**config.mk**
```make
export PLATFORM = asap7
export DESIGN_NAME = load_store_unit
export DESIGN_NICKNAME = d
export VERILOG_FILES = /design/src/rtl/load_store_unit.sv
export SDC_FILE = /design/constraint.sdc
export NUM_CORES = 1
export LEC_CHECK = 0
export ABC_AREA = 0
export CORE_AREA = 1.2 1.2 23.5 19.3
export CORNER = BC
export CTS_CLUSTER_SIZE = 24
export DETAILED_ROUTE_END_ITERATION = 12
export DIE_AREA = 0 0 24.7 20.5
export DONT_BUFFER_PORTS = 1
export GPL_TIMING_DRIVEN = 0
export PLACE_DENSITY = 0.48
export RECOVER_POWER = 25
export SLEW_MARGIN = 20
export SYNTH_ARGS = -nofsm -noshare
export SYNTH_HDL_FRONTEND = slang
export SYNTH_SLANG_ARGS = --single-unit
```
**constraint.sdc**
```tcl
# times in ps, capacitances in fF
create_clock -name clk -period 310 [get_ports clk]
set_input_delay 31 -clock clk [delete_from_list [all_inputs] [get_ports clk]]
set_output_delay 31 -clock clk [all_outputs]
set_load 5 [all_outputs]
```
**src/rtl/load_store_unit.sv**
```systemverilog
`default_nettype none
// ============================================================================
// Module      : load_store_unit
// Description : Memory-access stage. Accepts an effective address, store data
//               and destination register from execute, performs a single
//               data-memory transaction over a req/ack bus and returns aligned,
//               sign/zero-extended load data for writeback. Misaligned,
//               illegal-size and timed-out accesses report an exception.
// Ports       : clk, rst (async, active-high)
//               i_req_*  : request from execute (valid/ready handshake)
//               o_mem_*  : memory request bus, i_mem_rdata/i_mem_ack response
//               o_done_valid, o_wb_* : one-cycle completion with writeback
//               o_exc_*  : exception report qualified by o_done_valid
// Revision    : 1.0 - initial release
// ============================================================================
module load_store_unit #(
    parameter int TIMEOUT_CYCLES = 64,    // BUSY cycles without ack before fault, 1..65535
    parameter bit TIMEOUT_EN     = 1'b1   // 0: wait for ack forever
) (
    input  logic        clk,
    input  logic        rst,
    input  logic        i_req_valid,
    output logic        o_req_ready,
    input  logic [3:0]  i_req_fn,
    input  logic [31:0] i_req_addr,
    input  logic [31:0] i_req_wdata,
    input  logic [4:0]  i_req_rd,
    output logic        o_mem_req,
    output logic        o_mem_we,
    output logic [31:0] o_mem_addr,
    output logic [3:0]  o_mem_wstrb,
    output logic [31:0] o_mem_wdata,
    input  logic [31:0] i_mem_rdata,
    input  logic        i_mem_ack,
    output logic        o_done_valid,
    output logic        o_wb_we,
    output logic [4:0]  o_wb_rd,
    output logic [31:0] o_wb_data,
    output logic        o_exc_valid,
    output logic [3:0]  o_exc_cause,
    output logic [31:0] o_exc_addr
);

    localparam logic [15:0] C_CNT_LAST = 16'(TIMEOUT_CYCLES - 1);

    typedef enum logic [1:0] {
        S_IDLE = 2'd0,
        S_BUSY = 2'd1,
        S_DONE = 2'd2
    } state_t;

    state_t      r_state;
    state_t      w_next;

    logic        r_store;
    logic        r_unsigned;
    logic [1:0]  r_size;
    logic [31:0] r_addr;
    logic [4:0]  r_rd;
    logic [3:0]  r_wstrb;
    logic [31:0] r_wdata;
    logic [31:0] r_rdata;
    logic [15:0] r_cnt;
    logic        r_exc;
    logic [3:0]  r_cause;

    logic        w_accept;
    logic        w_illegal;
    logic        w_misal;
    logic        w_expire;
    logic [3:0]  w_wstrb;
    logic [31:0] w_wdata;
    logic [31:0] w_lane;
    logic [31:0] w_load;
    logic        w_busy;
    logic        w_done;
    logic        w_ok_load;

    assign w_accept  = i_req_valid && (r_state == S_IDLE);
    assign w_illegal = (i_req_fn[1:0] == 2'b11);
    assign w_misal   = ((i_req_fn[1:0] == 2'b01) && i_req_addr[0]) ||
                       ((i_req_fn[1:0] == 2'b10) && (i_req_addr[1:0] != 2'b00));
    // The last counted cycle expires only if no ack arrives in it: ack wins.
    assign w_expire  = TIMEOUT_EN && !i_mem_ack && (r_cnt == C_CNT_LAST);

    // Store lane steering computed from the incoming request.
    always_comb begin
        w_wstrb = 4'b0000;
        w_wdata = i_req_wdata;
        case (i_req_fn[1:0])
            2'b00: begin
                w_wstrb = 4'b0001 << i_req_addr[1:0];
                w_wdata = {4{i_req_wdata[7:0]}};
            end
            2'b01: begin
                w_wstrb = 4'b0011 << i_req_addr[1:0];
                w_wdata = {2{i_req_wdata[15:0]}};
            end
            default: w_wstrb = 4'b1111;
        endcase
        if (!i_req_fn[3]) begin
            w_wstrb = 4'b0000;
        end
    end

    // Load extraction: shift the addressed lane down to bit 0, then extend.
    assign w_lane = i_mem_rdata >> {r_addr[1:0], 3'b000};
    always_comb begin
        w_load = i_mem_rdata;
        case (r_size)
            2'b00:   w_load = {{24{~r_unsigned & w_lane[7]}},  w_lane[7:0]};
            2'b01:   w_load = {{16{~r_unsigned & w_lane[15]}}, w_lane[15:0]};
            default: w_load = i_mem_rdata;
        endcase
    end

    // State register
    always_ff @(posedge clk or posedge rst) begin
        if (rst) begin
            r_state <= S_IDLE;
        end else begin
            r_state <= w_next;
        end
    end

    // Next-state logic
    always_comb begin
        w_next = r_state;
        case (r_state)
            S_IDLE: begin
                if (w_accept) begin
                    w_next = (w_illegal || w_misal) ? S_DONE : S_BUSY;
                end
            end
            S_BUSY: begin
                if (i_mem_ack || w_expire) begin
                    w_next = S_DONE;
                end
            end
            S_DONE:  w_next = S_IDLE;
            default: w_next = S_IDLE;
        endcase
    end

    // Request latch, timeout counter and response capture
    always_ff @(posedge clk or posedge rst) begin
        if (rst) begin
            r_store    <= 1'b0;
            r_unsigned <= 1'b0;
            r_size     <= 2'b00;
            r_addr     <= 32'd0;
            r_rd       <= 5'd0;
            r_wstrb    <= 4'd0;
            r_wdata    <= 32'd0;
            r_rdata    <= 32'd0;
            r_cnt      <= 16'd0;
            r_exc      <= 1'b0;
            r_cause    <= 4'd0;
        end else begin
            if (w_accept) begin
                r_store    <= i_req_fn[3];
                r_unsigned <= i_req_fn[2];
                r_size     <= i_req_fn[1:0];
                r_addr     <= i_req_addr;
                r_rd       <= i_req_rd;
                r_wstrb    <= w_wstrb;
                r_wdata    <= w_wdata;
                r_rdata    <= 32'd0;
                r_cnt      <= 16'd0;
                r_exc      <= w_illegal || w_misal;
                r_cause    <= w_illegal ? 4'd2 : (i_req_fn[3] ? 4'd6 : 4'd4);
            end else if (r_state == S_BUSY) begin
                if (i_mem_ack) begin
                    r_rdata <= w_load;
                end else if (w_expire) begin
                    r_exc   <= 1'b1;
                    r_cause <= r_store ? 4'd7 : 4'd5;
                end else if (TIMEOUT_EN) begin
                    r_cnt <= r_cnt + 16'd1;
                end
            end
        end
    end

    assign w_busy    = (r_state == S_BUSY);
    assign w_done    = (r_state == S_DONE);
    assign w_ok_load = w_done && !r_exc && !r_store;

    assign o_req_ready  = (r_state == S_IDLE);
    assign o_mem_req    = w_busy;
    assign o_mem_we     = w_busy && r_store;
    assign o_mem_addr   = w_busy ? {r_addr[31:2], 2'b00} : 32'd0;
    assign o_mem_wstrb  = w_busy ? r_wstrb : 4'd0;
    assign o_mem_wdata  = w_busy ? r_wdata : 32'd0;

    assign o_done_valid = w_done;
    assign o_wb_we      = w_ok_load;
    assign o_wb_rd      = w_ok_load ? r_rd : 5'd0;
    assign o_wb_data    = w_ok_load ? r_rdata : 32'd0;
    assign o_exc_valid  = w_done && r_exc;
    assign o_exc_cause  = (w_done && r_exc) ? r_cause : 4'd0;
    assign o_exc_addr   = (w_done && r_exc) ? r_addr : 32'd0;

endmodule
`default_nettype wire

```
**asap7_excerpts/config.mk**
```make
# From asap7/config.mk (excerpt)
# The design's config.mk overrides what is set with ?=.
export DONT_USE_CELLS          = *x1p*_ASAP7* *xp*_ASAP7*
export DONT_USE_CELLS          += SDF* ICG*
export IO_PLACER_H             ?= M4
export IO_PLACER_V             ?= M5
export MIN_ROUTING_LAYER       ?= M2
export MIN_CLK_ROUTING_LAYER   ?= M4
export MAX_ROUTING_LAYER       ?= M7
```
**asap7_excerpts/tech.lef**
```lef
# From asap7/lef/asap7_tech_1x_201209.lef (excerpt)
LAYER M2
  TYPE ROUTING ;
  DIRECTION HORIZONTAL ;
  WIDTH 0.018 ;
  PITCH 0.045 0.036 ;
END M2
LAYER M3
  TYPE ROUTING ;
  DIRECTION VERTICAL ;
  PITCH 0.036 ;
  WIDTH 0.018 ;
END M3
LAYER M4
  TYPE ROUTING ;
  DIRECTION HORIZONTAL ;
  PITCH 0.048 ;
  WIDTH 0.024 ;
END M4
LAYER M5
  TYPE ROUTING ;
  DIRECTION VERTICAL ;
  PITCH 0.048 ;
  WIDTH 0.024 ;
END M5
LAYER M6
  TYPE ROUTING ;
  DIRECTION HORIZONTAL ;
  PITCH 0.064 ;
  WIDTH 0.032 ;
END M6
LAYER M7
  TYPE ROUTING ;
  DIRECTION VERTICAL ;
  PITCH 0.064 ;
  WIDTH 0.032 ;
  TYPE ROUTING ;
  DIRECTION VERTICAL ;
END M7
# From asap7/lef/asap7sc7p5t_28_R_1x_220121a.lef (excerpt)
SITE asap7sc7p5t
  CLASS CORE ;
  SIZE 0.054 BY 0.270 ;
END asap7sc7p5t
```
**asap7_excerpts/setRC.tcl**
```tcl
# From asap7/setRC.tcl (excerpt)
# kohm/um and fF/um, for estimates until the routed wires are extracted.
set_layer_rc -layer M2 -resistance 4.62311E-02 -capacitance 1.84542E-01
set_layer_rc -layer M3 -resistance 3.63251E-02 -capacitance 1.53955E-01
set_layer_rc -layer M4 -resistance 2.03083E-02 -capacitance 1.89434E-01
set_layer_rc -layer M5 -resistance 1.93005E-02 -capacitance 1.71593E-01
set_layer_rc -layer M6 -resistance 1.18619E-02 -capacitance 1.76146E-01
set_layer_rc -layer M7 -resistance 1.25311E-02 -capacitance 1.47030E-01
set_wire_rc -signal -resistance 3.23151E-02 -capacitance 1.73323E-01
set_wire_rc -clock -resistance 5.13971E-02 -capacitance 1.44549E-01
```
**asap7_excerpts/cells.lib**
```liberty
/* Excerpt of the cell library that the flow read, with its values unchanged. It holds, for a
   selection of cell families, the type with the most total area after synthesis of run 1. It also
   covers part of the worst setup path after layout of run 1. Some of that path's arcs have their
   delay table, with only the index points near the path's slews and loads. Units and nominal
   conditions, the same in each file, are given once. Everything else is left out. */
/* asap7/lib/NLDM/asap7sc7p5t_INVBUF_RVT_FF_nldm_220122.lib.gz */
library (asap7sc7p5t_INVBUF_RVT_FF_nldm_211120) {
  delay_model : table_lookup;
  capacitive_load_unit (1,ff);
  leakage_power_unit : "1pW";
  time_unit : "1ps";
  voltage_unit : "1V";
  input_threshold_pct_fall : 50;
  input_threshold_pct_rise : 50;
  nom_temperature : 0;
  nom_voltage : 0.77;
  output_threshold_pct_fall : 50;
  output_threshold_pct_rise : 50;
  slew_lower_threshold_pct_fall : 10;
  slew_lower_threshold_pct_rise : 10;
  slew_upper_threshold_pct_fall : 90;
  slew_upper_threshold_pct_rise : 90;
  operating_conditions (PVT_0P77V_0C) {
    process : 1;
    temperature : 0;
    voltage : 0.77;
  }
  lu_table_template (delay_template_7x7_x1) {
    variable_1 : input_net_transition;
    variable_2 : total_output_net_capacitance;
  }
  cell (BUFx2_ASAP7_75t_R) {
    area : 0.0729;
    leakage_power () {
      value : 86.9786;
    }
    pin (Y) {
      direction : output;
      function : "A";
      max_capacitance : 92.16;
      timing () {
        related_pin : "A";
        timing_sense : positive_unate;
        timing_type : combinational;
        cell_fall (delay_template_7x7_x1) {
          index_1 ("10, 20, 40, 80");
          index_2 ("5.76, 11.52, 23.04");
          values ( \
            "21.0313, 27.9712, 41.4448", \
            "24.1683, 31.066, 44.5322", \
            "29.1814, 36.1697, 49.6531", \
            "36.0939, 43.2757, 56.7233" \
          );
        }
      }
    }
    pin (A) {
      direction : input;
      capacitance : 0.577042;
      rise_capacitance : 0.577042;
      fall_capacitance : 0.576706;
    }
  }
  cell (BUFx3_ASAP7_75t_R) {
    area : 0.08748;
    pin (Y) {
      direction : output;
      function : "A";
      max_capacitance : 92.16;
      timing () {
        related_pin : "A";
        timing_sense : positive_unate;
        timing_type : combinational;
        cell_fall (delay_template_7x7_x1) {
          index_1 ("20, 40, 80, 160");
          index_2 ("11.52, 23.04");
          values ( \
            "26.0084, 35.091", \
            "30.9357, 40.0614", \
            "37.8172, 47.0131", \
            "47.4446, 56.6964" \
          );
        }
      }
    }
    pin (A) {
      direction : input;
      capacitance : 0.693513;
      rise_capacitance : 0.693366;
      fall_capacitance : 0.693513;
    }
  }
}
/* asap7/lib/NLDM/asap7sc7p5t_OA_RVT_FF_nldm_211120.lib.gz */
library (asap7sc7p5t_OA_RVT_FF_nldm_211120) {
  cell (OA21x2_ASAP7_75t_R) {
    area : 0.10206;
    leakage_power () {
      value : 118.393;
    }
    pin (Y) {
      direction : output;
      function : "(A1 * B) + (A2 * B)";
      max_capacitance : 92.16;
    }
    pin (A1) {
      direction : input;
      capacitance : 0.618357;
      rise_capacitance : 0.61012;
      fall_capacitance : 0.618357;
    }
    pin (A2) {
      direction : input;
      capacitance : 0.64849;
      rise_capacitance : 0.64849;
      fall_capacitance : 0.648421;
    }
    pin (B) {
      direction : input;
      capacitance : 0.636321;
      rise_capacitance : 0.636321;
      fall_capacitance : 0.629252;
    }
  }
}
/* asap7/lib/NLDM/asap7sc7p5t_SIMPLE_RVT_FF_nldm_211120.lib.gz */
library (asap7sc7p5t_SIMPLE_RVT_FF_nldm_250407) {
  lu_table_template (delay_template_7x7) {
    variable_1 : input_net_transition;
    variable_2 : total_output_net_capacitance;
  }
  cell (NAND2x1_ASAP7_75t_R) {
    area : 0.08748;
    cell_leakage_power : 73.0228;
    leakage_power () {
      value : 73.0228;
    }
    pin (Y) {
      direction : output;
      function : "(!A) + (!B)";
      max_capacitance : 46.08;
    }
    pin (A) {
      direction : input;
      capacitance : 1.07898;
      rise_capacitance : 1.07898;
      fall_capacitance : 1.04531;
    }
    pin (B) {
      direction : input;
      capacitance : 1.08055;
      rise_capacitance : 1.07894;
      fall_capacitance : 1.08055;
    }
  }
  cell (NOR2x1_ASAP7_75t_R) {
    area : 0.08748;
    cell_leakage_power : 45.8729;
    leakage_power () {
      value : 45.8729;
    }
    pin (Y) {
      direction : output;
      function : "(!A * !B)";
      max_capacitance : 46.08;
      timing () {
        related_pin : "B";
        timing_sense : negative_unate;
        timing_type : combinational;
        cell_rise (delay_template_7x7) {
          index_1 ("20, 40");
          index_2 ("5.76, 11.52");
          values ( \
            "23.8618, 38.6546", \
            "30.0901, 45.1159" \
          );
        }
      }
    }
    pin (A) {
      direction : input;
      capacitance : 1.08944;
      rise_capacitance : 1.05275;
      fall_capacitance : 1.08944;
    }
    pin (B) {
      direction : input;
      capacitance : 1.10419;
      rise_capacitance : 1.10419;
      fall_capacitance : 1.10223;
    }
  }
  cell (OR4x1_ASAP7_75t_R) {
    area : 0.10206;
    pin (Y) {
      direction : output;
      function : "(A) + (B) + (C) + (D)";
      max_capacitance : 46.08;
      timing () {
        related_pin : "C";
        timing_sense : positive_unate;
        timing_type : combinational;
        cell_fall (delay_template_7x7) {
          index_1 ("20, 40, 80");
          index_2 ("0.72, 1.44");
          values ( \
            "27.6714, 30.5369", \
            "30.6466, 33.6204", \
            "35.292, 38.3431" \
          );
        }
      }
    }
    pin (A) {
      direction : input;
      capacitance : 0.65693;
      rise_capacitance : 0.65693;
      fall_capacitance : 0.65538;
    }
    pin (B) {
      direction : input;
      capacitance : 0.613645;
      rise_capacitance : 0.602144;
      fall_capacitance : 0.613645;
    }
    pin (C) {
      direction : input;
      capacitance : 0.612334;
      rise_capacitance : 0.599666;
      fall_capacitance : 0.612334;
    }
    pin (D) {
      direction : input;
      capacitance : 0.630443;
      rise_capacitance : 0.61667;
      fall_capacitance : 0.630443;
    }
  }
}
/* asap7/lib/NLDM/asap7sc7p5t_SEQ_RVT_FF_nldm_220123.lib */
library (asap7sc7p5t_SEQ_RVT_FF_nldm_220123) {
  lu_table_template (delay_template_7x7) {
    variable_1 : input_net_transition;
    variable_2 : total_output_net_capacitance;
  }
  cell (DFFASRHQNx1_ASAP7_75t_R) {
    area : 0.37908;
    leakage_power () {
      value : 190.671;
    }
    pin (QN) {
      direction : output;
      function : "IQN";
      max_capacitance : 46.08;
      timing () {
        related_pin : "CLK";
        timing_sense : non_unate;
        timing_type : rising_edge;
        cell_fall (delay_template_7x7) {
          index_1 ("5, 10");
          index_2 ("2.88, 5.76");
          values ( \
            "46.7566, 56.3899", \
            "48.2945, 57.9249" \
          );
        }
      }
    }
    pin (CLK) {
      direction : input;
      capacitance : 0.503152;
      rise_capacitance : 0.503152;
      fall_capacitance : 0.502958;
    }
    pin (D) {
      direction : input;
      capacitance : 0.623429;
      rise_capacitance : 0.623429;
      fall_capacitance : 0.620511;
    }
    pin (RESETN) {
      direction : input;
      capacitance : 0.802909;
      rise_capacitance : 0.802909;
      fall_capacitance : 0.800303;
    }
    pin (SETN) {
      direction : input;
      capacitance : 1.16446;
      rise_capacitance : 1.16211;
      fall_capacitance : 1.16446;
    }
    ff (IQN,IQNN) {
      clear : "!SETN";
      clocked_on : "CLK";
      next_state : "!D";
      preset : "!RESETN";
    }
  }
}
```
After elaboration in Yosys (flattened, before gate mapping)
Cells that the tools add are included.

Input port bits: 109. Register bits after elaboration: 132. Output and inout bits: 147.

Reductions and logical operators: 25. Mux-type cells: 33. Equal/unequal tests: 11. Shift-type cells: 3. $add $sub $neg: 1. Bitwise operators: 3.

Operators by type and width (count): $mux 32 (7); $pmux 32 s2 (2); $mux 16 (4); $shr 32x5->16 (1); $mux 4 (7); $add 16x1->16 const B (1); $eq 16x6->1 const B (1); $mux 2 (5); $logic_and 1x1->1 (8); $pmux 4 s2 (1); $reduce_bool 2->1 (4); $eq 2x1->1 const B (3); $eq 2x2->1 const B (3); $logic_not 2->1 (3); $ne 2x1->1 const B (3); $reduce_and 3->1 (2); $mux 5 (1); $mux 1 (4); $pmux 2 s2 (1); $reduce_and 2->1 (2); $shl 1x2->4 const A (1); $shl 2x2->4 const A (1); $logic_not 1->1 (3); $logic_or 1x1->1 (3); 4 further kinds (5).

Logic depth before layout (Yosys ltp)
Gate-level depths: netlist of run 1.

Depth after elaboration: 7. Mapped depth: 7. Mapped depth without buffers: 6.

Worst setup path before layout of run 1
OpenSTA, ideal clock, no wires.

Path kind: register -> register. From: register r_cnt[3]. To: register r_cnt[10]. Path slack: 71.7 ps. Stages on the path, launching flop included: 6. Data arrival time: 223.7 ps. Cells stage by stage: DFFASRHQNx1 -> OR5x1 -> OR5x1 -> OR5x1 -> XOR2x2 -> AND2x4.

Word-level cells in the longest chain between the ends: 5. Elaborated cells on any way between the ends: 9.

Ends and longest elaborated chain: start, declared (line 63) `logic [15:0] r_cnt;`; start signal, assigned (line 179) `r_cnt <= r_cnt + 16'd1;`; $add 16x1->16 (line 179); $mux 16 (line 175) `end else if (w_expire) begin`; $mux 16 (line 173) `if (i_mem_ack) begin`; $mux 16 (line 172) `end else if (r_state == S_BUSY) begin`; $mux 16 (line 160) `if (w_accept) begin`.

Several ways; a longest one is shown, not always the timed one. The select of a mux whose other input is x is not followed. A chain may end at the register's enable or synchronous reset.

Final worst setup path of run 1
From: register r_state[1]. To: output o_wb_data[14].

Word-level cells in the longest chain between the ends: 4.

Ends and longest elaborated chain: start, declared (line 52) `state_t r_state;`; start signal, assigned (line 122) `r_state <= w_next;`; $eq 2x2->1 (line 186) `assign w_done = (r_state == S_DONE);`; $logic_and 1x1->1 (2 in a row) (line 187) `assign w_ok_load = w_done && !r_exc && !r_store;`; $mux 32 (line 199) `assign o_wb_data = w_ok_load ? r_rdata : 32'd0;`; end, declared (line 38) `output logic [31:0] o_wb_data,`.

No other way between the ends.

Cells and area after synthesis of run 1, for the excerpt's cell types
Instances and area: DFFASRHQNx1 (count 131, area 49.659 um^2); NOR2x1 (count 144, area 12.597 um^2); NAND2x1 (count 95, area 8.311 um^2); OA21x2 (count 69, area 7.042 um^2); BUFx2 (count 68, area 4.957 um^2); OR4x1 (count 8, area 0.816 um^2); BUFx3 (count 1, area 0.087 um^2); other types (23) (count 334, area 30.866 um^2); total (count 850, area 114.336 um^2).

Slew, load and delay along the final worst setup path of run 1
Loads are pin plus wire capacitance. Wire resistance can move a delay away from a plain table lookup.

Path kind: register -> output. Clock arrival at the launching flip-flop: 59.0 ps.

Arcs: DFFASRHQNx1 (arc CLK -> QN, edge in and out rise -> fall, wire delay to the input 0.0 ps, input transition 9.1 ps, load capacitance 3.29 fF, cell delay 49.3 ps, arrival at the output 108.3 ps); BUFx2 (arc A -> Y, edge in and out fall -> fall, wire delay to the input 0.3 ps, input transition 29.5 ps, load capacitance 7.34 fF, cell delay 28.2 ps, arrival at the output 136.9 ps); OR4x1 (arc C -> Y, edge in and out fall -> fall, wire delay to the input 0.5 ps, input transition 22.5 ps, load capacitance 1.32 fF, cell delay 30.4 ps, arrival at the output 167.8 ps); BUFx2 (arc A -> Y, edge in and out fall -> fall, wire delay to the input 0.1 ps, input transition 13.2 ps, load capacitance 16.04 fF, cell delay 32.7 ps, arrival at the output 200.6 ps); BUFx3 (arc A -> Y, edge in and out fall -> fall, wire delay to the input 1.7 ps, input transition 46.5 ps, load capacitance 12.91 fF, cell delay 32.5 ps, arrival at the output 234.8 ps); NOR2x1 (arc B -> Y, edge in and out fall -> rise, wire delay to the input 1.6 ps, input transition 27.0 ps, load capacitance 5.81 fF, cell delay 25.6 ps, arrival at the output 262.0 ps).

Data arrival time: 263.2 ps. Data required time: 279.0 ps. Path slack: 15.8 ps.

==> key figures, run 1 <==
Finish
  – Final Non-Filler Cells: 1412
  – # nets final: 1376
  – Post-route cell area: 151 µm²
  – Diode count: 0
  – Layout cell share with drive strength beyond 1: 40.1%
  – Layout area overhead: 32.0%

Hold path
  – Hold crit path type: primary input to register

Synthesis
  – Xor and xnor area share after synthesis: 0.701%
  – Adder-Cell Fraction of Synth Area: 0%
  – Avg Cell Area, Syn: 0.135 µm²
  – Ranking of synthesized cells by area: DFFASRHQNx1, NOR2x1, NAND2x1
  – Area leader, netlist: DFFASRHQNx1
  – Post-synthesis instance total: 850
  – Sequential-to-total area share from yosys stat: 43.4%
  – Synth top area share: 43.4%
  – Main combinational cell family by area after synthesis: simple AND/OR/NAND/NOR gates
  – Post-synthesis simple-gate area fraction: 28.9%
  – Ys async rst share: 100%
  – Synth cell types: 30
  – Compound-Gate Fraction of Synth Area: 19.6%
  – Seq cells post-synth: 131
  – Yosys warns: 1
  – Post-synthesis cell area: 114 µm²
  – Ys flop type: DFFASRHQNx1

Clock network
  – CTS buffer count: 17
  – Sink Count: 131
  – Post-CTS setup buffers: 0
  – Clock buffer depth: 2
  – CTS tree: built
  – Clock transition at the registers of the reported paths: 9 ps
  – H-tree Lvls: 4
  – Clock Tree Root: BUFx8
  – Later-pin clock latency in the skew report: 60 ps

Timing
  – FMAX: 3.40 GHz
  – Final hold vios: 0
  – RSZ-0062 raised after global routing: no
  – Worst Tran Pin Value: 137 ps
  – Setup TNS: 0 ps
  – Final period util: 94.9%
  – Final Slew Violations: 0
  – Finish-stage setup viols: 0
  – Final worst clock skew: 4.61 ps
  – Max-Slew Margin vs Limit: 57.1%
  – Final worst setup slack: 15.8 ps
  – Fin crit period: 294 ps

Detailed routing
  – Routed length on M4: 404 µm
  – Routed len/inst: 2.63 µm
  – M2 Routed Length: 1.44 mm
  – Drt via density: 7.02
  – Vias: 9912
  – Final ANT Viol Nets: 0
  – Routed M3 length: 1.66 mm
  – DR iter-0 viols: 148
  – Residual DRC count: 0
  – Drt pass-1 iters: 4
  – Total Wirelength: 3.71 mm

Floorplan
  – Initial Util: 28.8%
  – I/O pin cnt: 256
  – Die height: 20.5 µm
  – Die width: 24.7 µm
  – Core region area: 396 µm²
  – Row cnt: 66
  – Die area: 506 µm²

Critical path
  – Setup crit end: o_wb_data[14]
  – Origin of the critical flop-to-flop path: r_cnt[3]
  – Critical Path Source Type: register
  – Reg2reg end: r_cnt[10]
  – CP Launch Point: r_state[1]
  – Worst R2R Path Depth: 5
  – Critical Path Sink Type: output port
  – Critical Path AT: 263 ps
  – R2R setup slack: 53 ps
  – Critical path type: register to output port
  – CP Max Fanout: 10
  – WP data required: 279 ps

Power
  – Max VDD drop: 0.00559 V
  – Total power: 3300 µW
  – Leakage: 0.0763 µW
  – Cell Pwr Density: 21900 nW/µm²

Placed design
  – Port Buf Inserts: 0
  – Place WS: 57.2 ps
  – Post-Place Cell Area: 125 µm²
  – GP Congestion: 0.564
  – DP HPWL: 2.71 mm
  – Placed instance count: 1117

Global routing
  – Pin count of the biggest net entering global routing: 36
  – First-pass GRT wire length: 5.40 mm
  – Number of global-route vias before repair: 8949
  – GR Overflow Total: 0
  – Total GRT Usage: 8.82%

Outcome
  – Run status: finished clean

Job
  – Max_cap viols: 0
## cells in the mapped netlist, drive strengths merged (5+ instances only)
cell type	number
AND2	18
AND3	57
NOR2	144
AO221	14
OR3	34
OAI22	7
AO32	5
AOI211	8
OA21	69
DFFASRHQN	131
OAI21	7
INV	75
XOR2	5
OA211	41
OR2	10
NAND2	95
BUF	69
OR4	8
AOI21	27
AO21	16
## where the power goes
group          switching (µW)  internal, µW
registers                 201           842
logic                     749           571
clock network             310           629
## state kept, by name, summed over array words and instances (netlist names)
register / flops
r_rd: 5
r_unsigned: 1
r_exc: 1
r_cnt: 16
r_addr: 32
r_wstrb: 4
r_size: 2
r_store: 1
r_state: 2
r_cause: 3
r_wdata: 32
r_rdata: 32
## through the flow
step | hold WS [ps] | util [%]
after floorplan | 35.5 | -
after CTS | -6.76 | 37.6
after global routing | 0.0456 | 38.1
after detailed placement | 36.1 | 31.5
final | 2.96 | 38.1
after global placement | 36.0 | 31.3
## worst min-delay path by stage
stage / from / endpoint / slack (ps) / cells after the start
after floorplan: i_mem_ack / r_rdata[15] / 36 / 1
after global placement: i_req_addr[21] / r_addr[21] / 36 / 1
after detailed placement: i_req_addr[5] / r_addr[5] / 36 / 1
after CTS: i_req_addr[17] / r_addr[17] / -7 / 3
after global routing: i_mem_rdata[19] / r_rdata[19] / 0.05 / 3
final: i_mem_rdata[19] / r_rdata[19] / 3 / 3
## worst max-delay path, stage by stage (launching register included)
cell,delay [ps]
DFFASRHQNx1,49
BUFx2,28
OR4x1,30
BUFx2,33
BUFx3,33
NOR2x1,26
## cells by family after synthesis
group	Yosys count
simple gates	373
compound gates	195
buf+inv	144
flops	131
xor+xnor	5
other cells	2
## cell usage in the layout, fill, tap and decap left out
master / count
BUFx3: 3
DFFASRHQNx1: 131
AOI21x1: 27
AND3x1: 56
AND5x1: 1
TIEHIx1: 131
BUFx8: 3
TIELOx1: 3
OAI22x1: 7
BUFx12: 4
OAI21x1: 7
AO221x1: 14
AND3x2: 1
XOR2x2: 5
OA211x2: 41
AO32x1: 5
AND4x1: 2
OA21x2: 69
OA31x2: 1
OR4x1: 8
BUFx2: 334
OR2x2: 10
OR5x1: 4
OR3x1: 34
AND2x2: 17
INVx4: 2
INVx1: 74
INVx3: 4
INVx2: 1
AND2x4: 1
NOR2x1: 144
NAND2x1: 95
AO21x1: 16
AOI211x1: 8
BUFx16f: 17
## repair_timing
| action | 4_1_cts | 5_1_grt |
|---|---|---|
| endpoints found under the hold margin | 144 | 32 |
| hold buffers | 231 | 32 |
| setup endpoints to repair | 0 | 17 |
| gates resized for setup | 0 | 2 |
## per-layer routing
| metal | global-route usage [%] | share of wire [%] | up-vias |
|---|---|---|---|
| M6 | 0 | 0 | 2 |
| M5 | 2.88 | 5.4 | 2 |
| M3 | 16.5 | 45 | 722 |
| M1 | - | - | 3531 |
| M7 | 0.101 | 0.13 | - |
| M4 | 4.22 | 11 | 222 |
| M2 | 19.8 | 39 | 5433 |
## cell type report
type	instances	area, µm²
Buffer	69	5.07
Clock inverter	6	0.467
Timing Repair Buffer	266	19.6
Tap cell	132	3.85
Fill cell	2074	246
Inverter	75	3.30
Sequential cell	131	49.7
Clock buffer	26	6.81
Tie cell	134	5.86
Multi-Input combinational cell	573	56.2
Note: power is estimated with default switching activity, not from simulation.
==> run 2: changes to the inputs <==
Settings changed: CORE_AREA 1.2 1.2 23.5 19.3 to 1.5 1.5 23.8 19.6, DIE_AREA 0 0 24.7 20.5 to 0 0 25.3 21.1.
==> key figures, run 2 (synthesis gave the netlist of run 1 again) <==
Finish
  – Layout area overhead: 32.0%
  – Most frequent cells in the layout: BUFx2, NOR2x1, DFFASRHQNx1, TIEHIx1, NAND2x1
  – Diode count: 0
  – Most common cell after layout, fill and taps aside: BUFx2
  – Register Area: 49.7 µm²
  – Regs by FF count: r_addr: 32 flops, r_rdata: 32 flops, r_wdata: 32 flops
  – Fillers: 2070
  – Layout cell share with drive strength beyond 1: 40.1%
  – Footprint of the multi-input gates: 56.2 µm²
  – # nets final: 1376

Timing
  – Final period util: 95.6%
  – Fin crit period: 296 ps
  – FMAX: 3.38 GHz
  – RSZ-0062 raised after global routing: no
  – Finish-stage setup viols: 0
  – Final worst clock skew: 5.14 ps
  – Final worst setup slack: 13.7 ps
  – Setup TNS: 0 ps
  – Final Slew Violations: 0
  – Max-Slew Margin vs Limit: 39.5%
  – Final hold vios: 0
  – Worst Tran Pin Value: 194 ps

Power
  – Max VDD drop: 0.00605 V
  – Leakage: 0.0762 µW
  – Total power: 3330 µW
  – Cell Pwr Density: 22100 nW/µm²

Detailed routing
  – Residual DRC count: 0
  – Final ANT Viol Nets: 0
  – Routed length on M4: 380 µm
  – Drt pass-1 iters: 5
  – DR iter-0 viols: 164
  – Routed len/inst: 2.70 µm
  – Total Wirelength: 3.81 mm
  – Drt via density: 7.02
  – Routed M3 length: 1.72 mm
  – Vias: 9917
  – M2 Routed Length: 1.47 mm

Critical path
  – CP max stage cell: DFFASRHQNx1
  – WP data required: 279 ps
  – CP Max Fanout: 10
  – Worst Path Buf+Inv: 3
  – Critical Path Source Type: register
  – Most used cell, CP: BUFx2
  – Critical path type: register to output port
  – Crit-path cells: BUFx2 > OR4x1 > BUFx2 > BUFx3 > NOR2x1
  – Critical Path AT: 265 ps
  – R2R setup slack: 53 ps
  – Worst stage delay on the critical path: 49 ps
  – Crit path max-delay family: buffers and inverters
  – Critical Path Sink Type: output port

Placed design
  – Place WS: 57.1 ps
  – DP HPWL: 2.77 mm
  – Port Buf Inserts: 0
  – GP Congestion: 0.591

Clock network
  – H-tree Lvls: 4
  – Clock transition at the registers of the reported paths: 10 ps
  – Sink Count: 131
  – CTS tree: built
  – Clock buffer depth: 2
  – Clock Tree Root: BUFx8
  – CTS buffer count: 17
  – Later-pin clock latency in the skew report: 60 ps

Global routing
  – First-pass GRT wire length: 5.50 mm
  – GR Overflow Total: 0
  – Pin count of the biggest net entering global routing: 47
  – Number of global-route vias before repair: 8973
  – Total GRT Usage: 8.42%

Floorplan
  – I/O pin cnt: 256
  – Die area: 534 µm²
  – Core region area: 396 µm²
  – Die width: 25.3 µm
  – Row cnt: 66
  – Initial Util: 28.8%
  – Die height: 21.1 µm

Hold path
  – Hold crit path type: primary input to register

Outcome
  – Run status: finished clean

Job
  – Max_cap viols: 0
==> run 2: changes by cell type in the layout (fill, tap and decap cells not counted), sizes merged <==
cell,delta
BUF,+1
INV,-1
==> run 2: routing by layer <==
metal,GRT usage (%),vias up,share of wire [%]
M1,-,3531,-
M2,18.8,5474,38
M3,15.4,674,45
M4,3.98,234,10
M5,3.27,2,6.1
M6,0,2,0
M7,0.166,-,0.24
==> run 2: path summary, 6_finish.rpt <==
path,startpoint,to,depth (start not counted)
worst max register to register,r_cnt[3],r_cnt[10],5
worst max-delay path,r_state[1],o_wb_data[23],5
worst min-delay path,i_req_wdata[7],r_wdata[7],3
worst min register to register,r_rdata[5],r_rdata[5],1
max in group asynchronous,rst,r_wdata[25],5
min in group asynchronous,rst,r_addr[22],5
==> run 2: report_power, final <==
group | switching (µW) | internal (µW)
Sequential | 203 | 842
Combinational | 750 | 570
Clock | 310 | 652
Total | 1260 | 2060
==> run 2: worst reg2reg max path: cells and delay by family, from the launching register on <==
family	cells	stage delay, ps
flip-flops	1	51
XOR/XNOR	1	30
AND/OR/NAND/NOR	4	159
==> run 2: timing repair <==
action                                  4_1_cts  5_1_grt
hold buffers                                230       34
gates resized for setup                       0        2
hold endpoints to repair                    152       34
setup buffers                                 0        0
endpoints found under the setup margin        0       20
==> run 2: area by class of cell <==
| class | instances | area share [%] |
|---|---|---|
| multi-input cells | 573 | 37.3 |
| inverters | 75 | 2.18 |
| plain buffers | 69 | 3.36 |
| tie cells | 134 | 3.88 |
| clock buffers | 27 | 4.70 |
| well taps | 132 | 2.55 |
| flip-flops and latches | 131 | 32.9 |
| clock inverters | 5 | 0.271 |
| repair buffers | 266 | 12.9 |
==> run 2: per-stage QoR <==
stage	instances	hold WS [ps]	cell area (µm²)	util [%]
3_3_place_gp	1114	36.0	124	31.3
5_1_grt	1412	0.134	151	38.1
6_report	1412	2.03	151	38.1
4_1_cts	1378	-6.30	149	37.6
2_1_floorplan	982	35.5	120	-
3_5_place_dp	1116	36.1	125	31.4
==> run 3: changes to the inputs <==
Settings changed: GPL_TIMING_DRIVEN 0 to not set.
Clock period 310 ps to 280 ps, I/O delays scaled along.
==> key figures, run 3 (synthesis gave the netlist of run 1 again) <==
Outcome
  – Run status: finished clean

Power
  – Leakage: 0.0764 µW
  – Clock share of power: 27.4%
  – Sequential power share: 32.7%
  – Switching share of power: 38.3%
  – Max VDD drop: 0.00649 V
  – Internal power: 2220 µW
  – P_sw: 1380 µW
  – Cell Pwr Density: 23900 nW/µm²
  – Comb power frac: 39.9%

Placed design
  – GP Congestion: 0.586
  – Post-Place Cell Area: 122 µm²
  – DP HPWL: 2.44 mm
  – Port Buf Inserts: 0

Global routing
  – Total GRT Usage: 7.66%
  – GR Overflow Total: 0
  – GR Util M3: 14.0%
  – First-pass GRT wire length: 5.09 mm
  – Number of global-route vias before repair: 8634
  – M4 Usage GRT: 3.77%
  – Most crowded layer after global routing: M2
  – Pin count of the biggest net entering global routing: 65
  – GRT M2 Usage: 16.7%

Clock network
  – CTS buffer count: 17
  – Sink Count: 131
  – Clock transition at the registers of the reported paths: 9 ps
  – Later-pin clock latency in the skew report: 60 ps
  – CTS tree: built
  – Clock Tree Root: BUFx8
  – Clock buffer depth: 2
  – H-tree Lvls: 4

Timing
  – Final period util: 96.4%
  – Setup TNS: 0 ps
  – Max-Slew Margin vs Limit: 31.8%
  – Final worst clock skew: 5.21 ps
  – RSZ-0062 raised after global routing: no
  – Finish-stage setup viols: 0
  – Fin crit period: 270 ps
  – Final hold vios: 0
  – Final Slew Violations: 0
  – FMAX: 3.70 GHz
  – Worst Tran Pin Value: 218 ps

Detailed routing
  – Total Wirelength: 3.51 mm
  – Final ANT Viol Nets: 0
  – Vias: 9757
  – Residual DRC count: 0
  – DR iter-0 viols: 339
  – Drt pass-1 iters: 4
  – Drt via density: 6.97
  – Routed len/inst: 2.51 µm

Finish
  – Post-route cell area: 150 µm²
  – # nets final: 1363
  – Most common cell after layout, fill and taps aside: BUFx2
  – Layout area overhead: 31.5%
  – Diode count: 0
  – Fillers: 2050
  – Most frequent cells in the layout: BUFx2, NOR2x1, DFFASRHQNx1, TIEHIx1, NAND2x1
  – Layout cell share with drive strength beyond 1: 39.7%
  – Regs by FF count: r_addr: 32 flops, r_rdata: 32 flops, r_wdata: 32 flops
  – Register Area: 49.7 µm²
  – Footprint of the multi-input gates: 56.4 µm²

Critical path
  – Critical Path Source Type: register
  – Critical Path AT: 242 ps
  – Critical path type: register to output port
  – Critical Path Sink Type: output port
  – Worst R2R Path Depth: 5
  – WP data required: 252 ps
  – CP Max Fanout: 22

Floorplan
  – Core region area: 396 µm²
  – Die area: 534 µm²
  – Row cnt: 66
  – Initial Util: 28.8%
  – Die height: 21.1 µm
  – Die width: 25.3 µm
  – I/O pin cnt: 256

Job
  – Max_cap viols: 0

Hold path
  – Hold crit path type: primary input to register
  – Hold path cells: 2
## run 3: changes by cell type in the layout (fill, tap and decap cells not counted), moves of 3 or more
cell | before | now
BUFx2 | 334 | 297
INVx3 | 2 | 7
BUFx3 | 3 | 19
BUFx6f | 0 | 8
BUFx12 | 4 | 1
## run 3: power by group through the flow
stage	clock [µW]	sequential [µW]	combinational, µW
after floorplan	0	1150	1120
after global placement	0	1190	1190
after detailed placement	0	1190	1200
after CTS	1000	1180	1410
after global routing	1030	1190	1500
final	986	1180	1430
## run 3: final cells by class
class                      instances  share of cell area (%)
clock buffer                      24                    4.18
clock inverter                     8                   0.398
inverter                          75                    2.19
multi-input combinational        573                    37.5
sequential                       131                    33.0
tap                              132                    2.56
tie                              134                    3.90
timing repair buffer             322                    16.2
## run 3: final timing paths
path / start / slack [ps] / endpoint
worst max-delay path: r_state[0] / 10 / o_wb_data[22]
worst min-delay path: i_req_fn[1] / 2 / r_size[1]
worst max register to register: r_cnt[0] / 29 / r_cnt[10]
worst min register to register: r_wdata[9] / 41 / r_wdata[9]
max in group asynchronous: rst / 180 / r_rdata[21]
min in group asynchronous: rst / 13 / r_addr[29]
## run 3: worst max-delay path, cell delays in order, from the launching register on
cell and delay (ps):
DFFASRHQNx1 46, INVx2 19, OR4x2 50, BUFx6f 27, NOR2x1 30
## run 3: repair_timing
item | 4_1_cts | 5_1_grt
hold endpoints to repair | 139 | 63
setup buffers | 3 | 0
gates resized for setup | 2 | 0
hold buffers | 222 | 70
setup endpoints to repair | 67 | 0
## run 3: metal layers
metal	routed length [µm]	share of wire [%]
M2	1300	37
M3	1610	46
M4	375	11
M5	223	6.4
M6	0	0
M7	0	0
## run 3: metrics by stage
stage / setup slack (ps) / power (µW) / utilization (%) / hold WS, ps / instances
floorplan: 8.09 / 2270 / - / 32.5 / 982
global placement: 33.8 / 2380 / 30.7 / 27.7 / 1072
detailed placement: 33.6 / 2390 / 30.7 / 27.2 / 1072
CTS: 9.68 / 3590 / 36.7 / -17.0 / 1329
global route: 0.0783 / 3720 / 37.9 / 0.204 / 1399
finish: 10.0 / 3600 / 37.9 / 1.63 / 1399
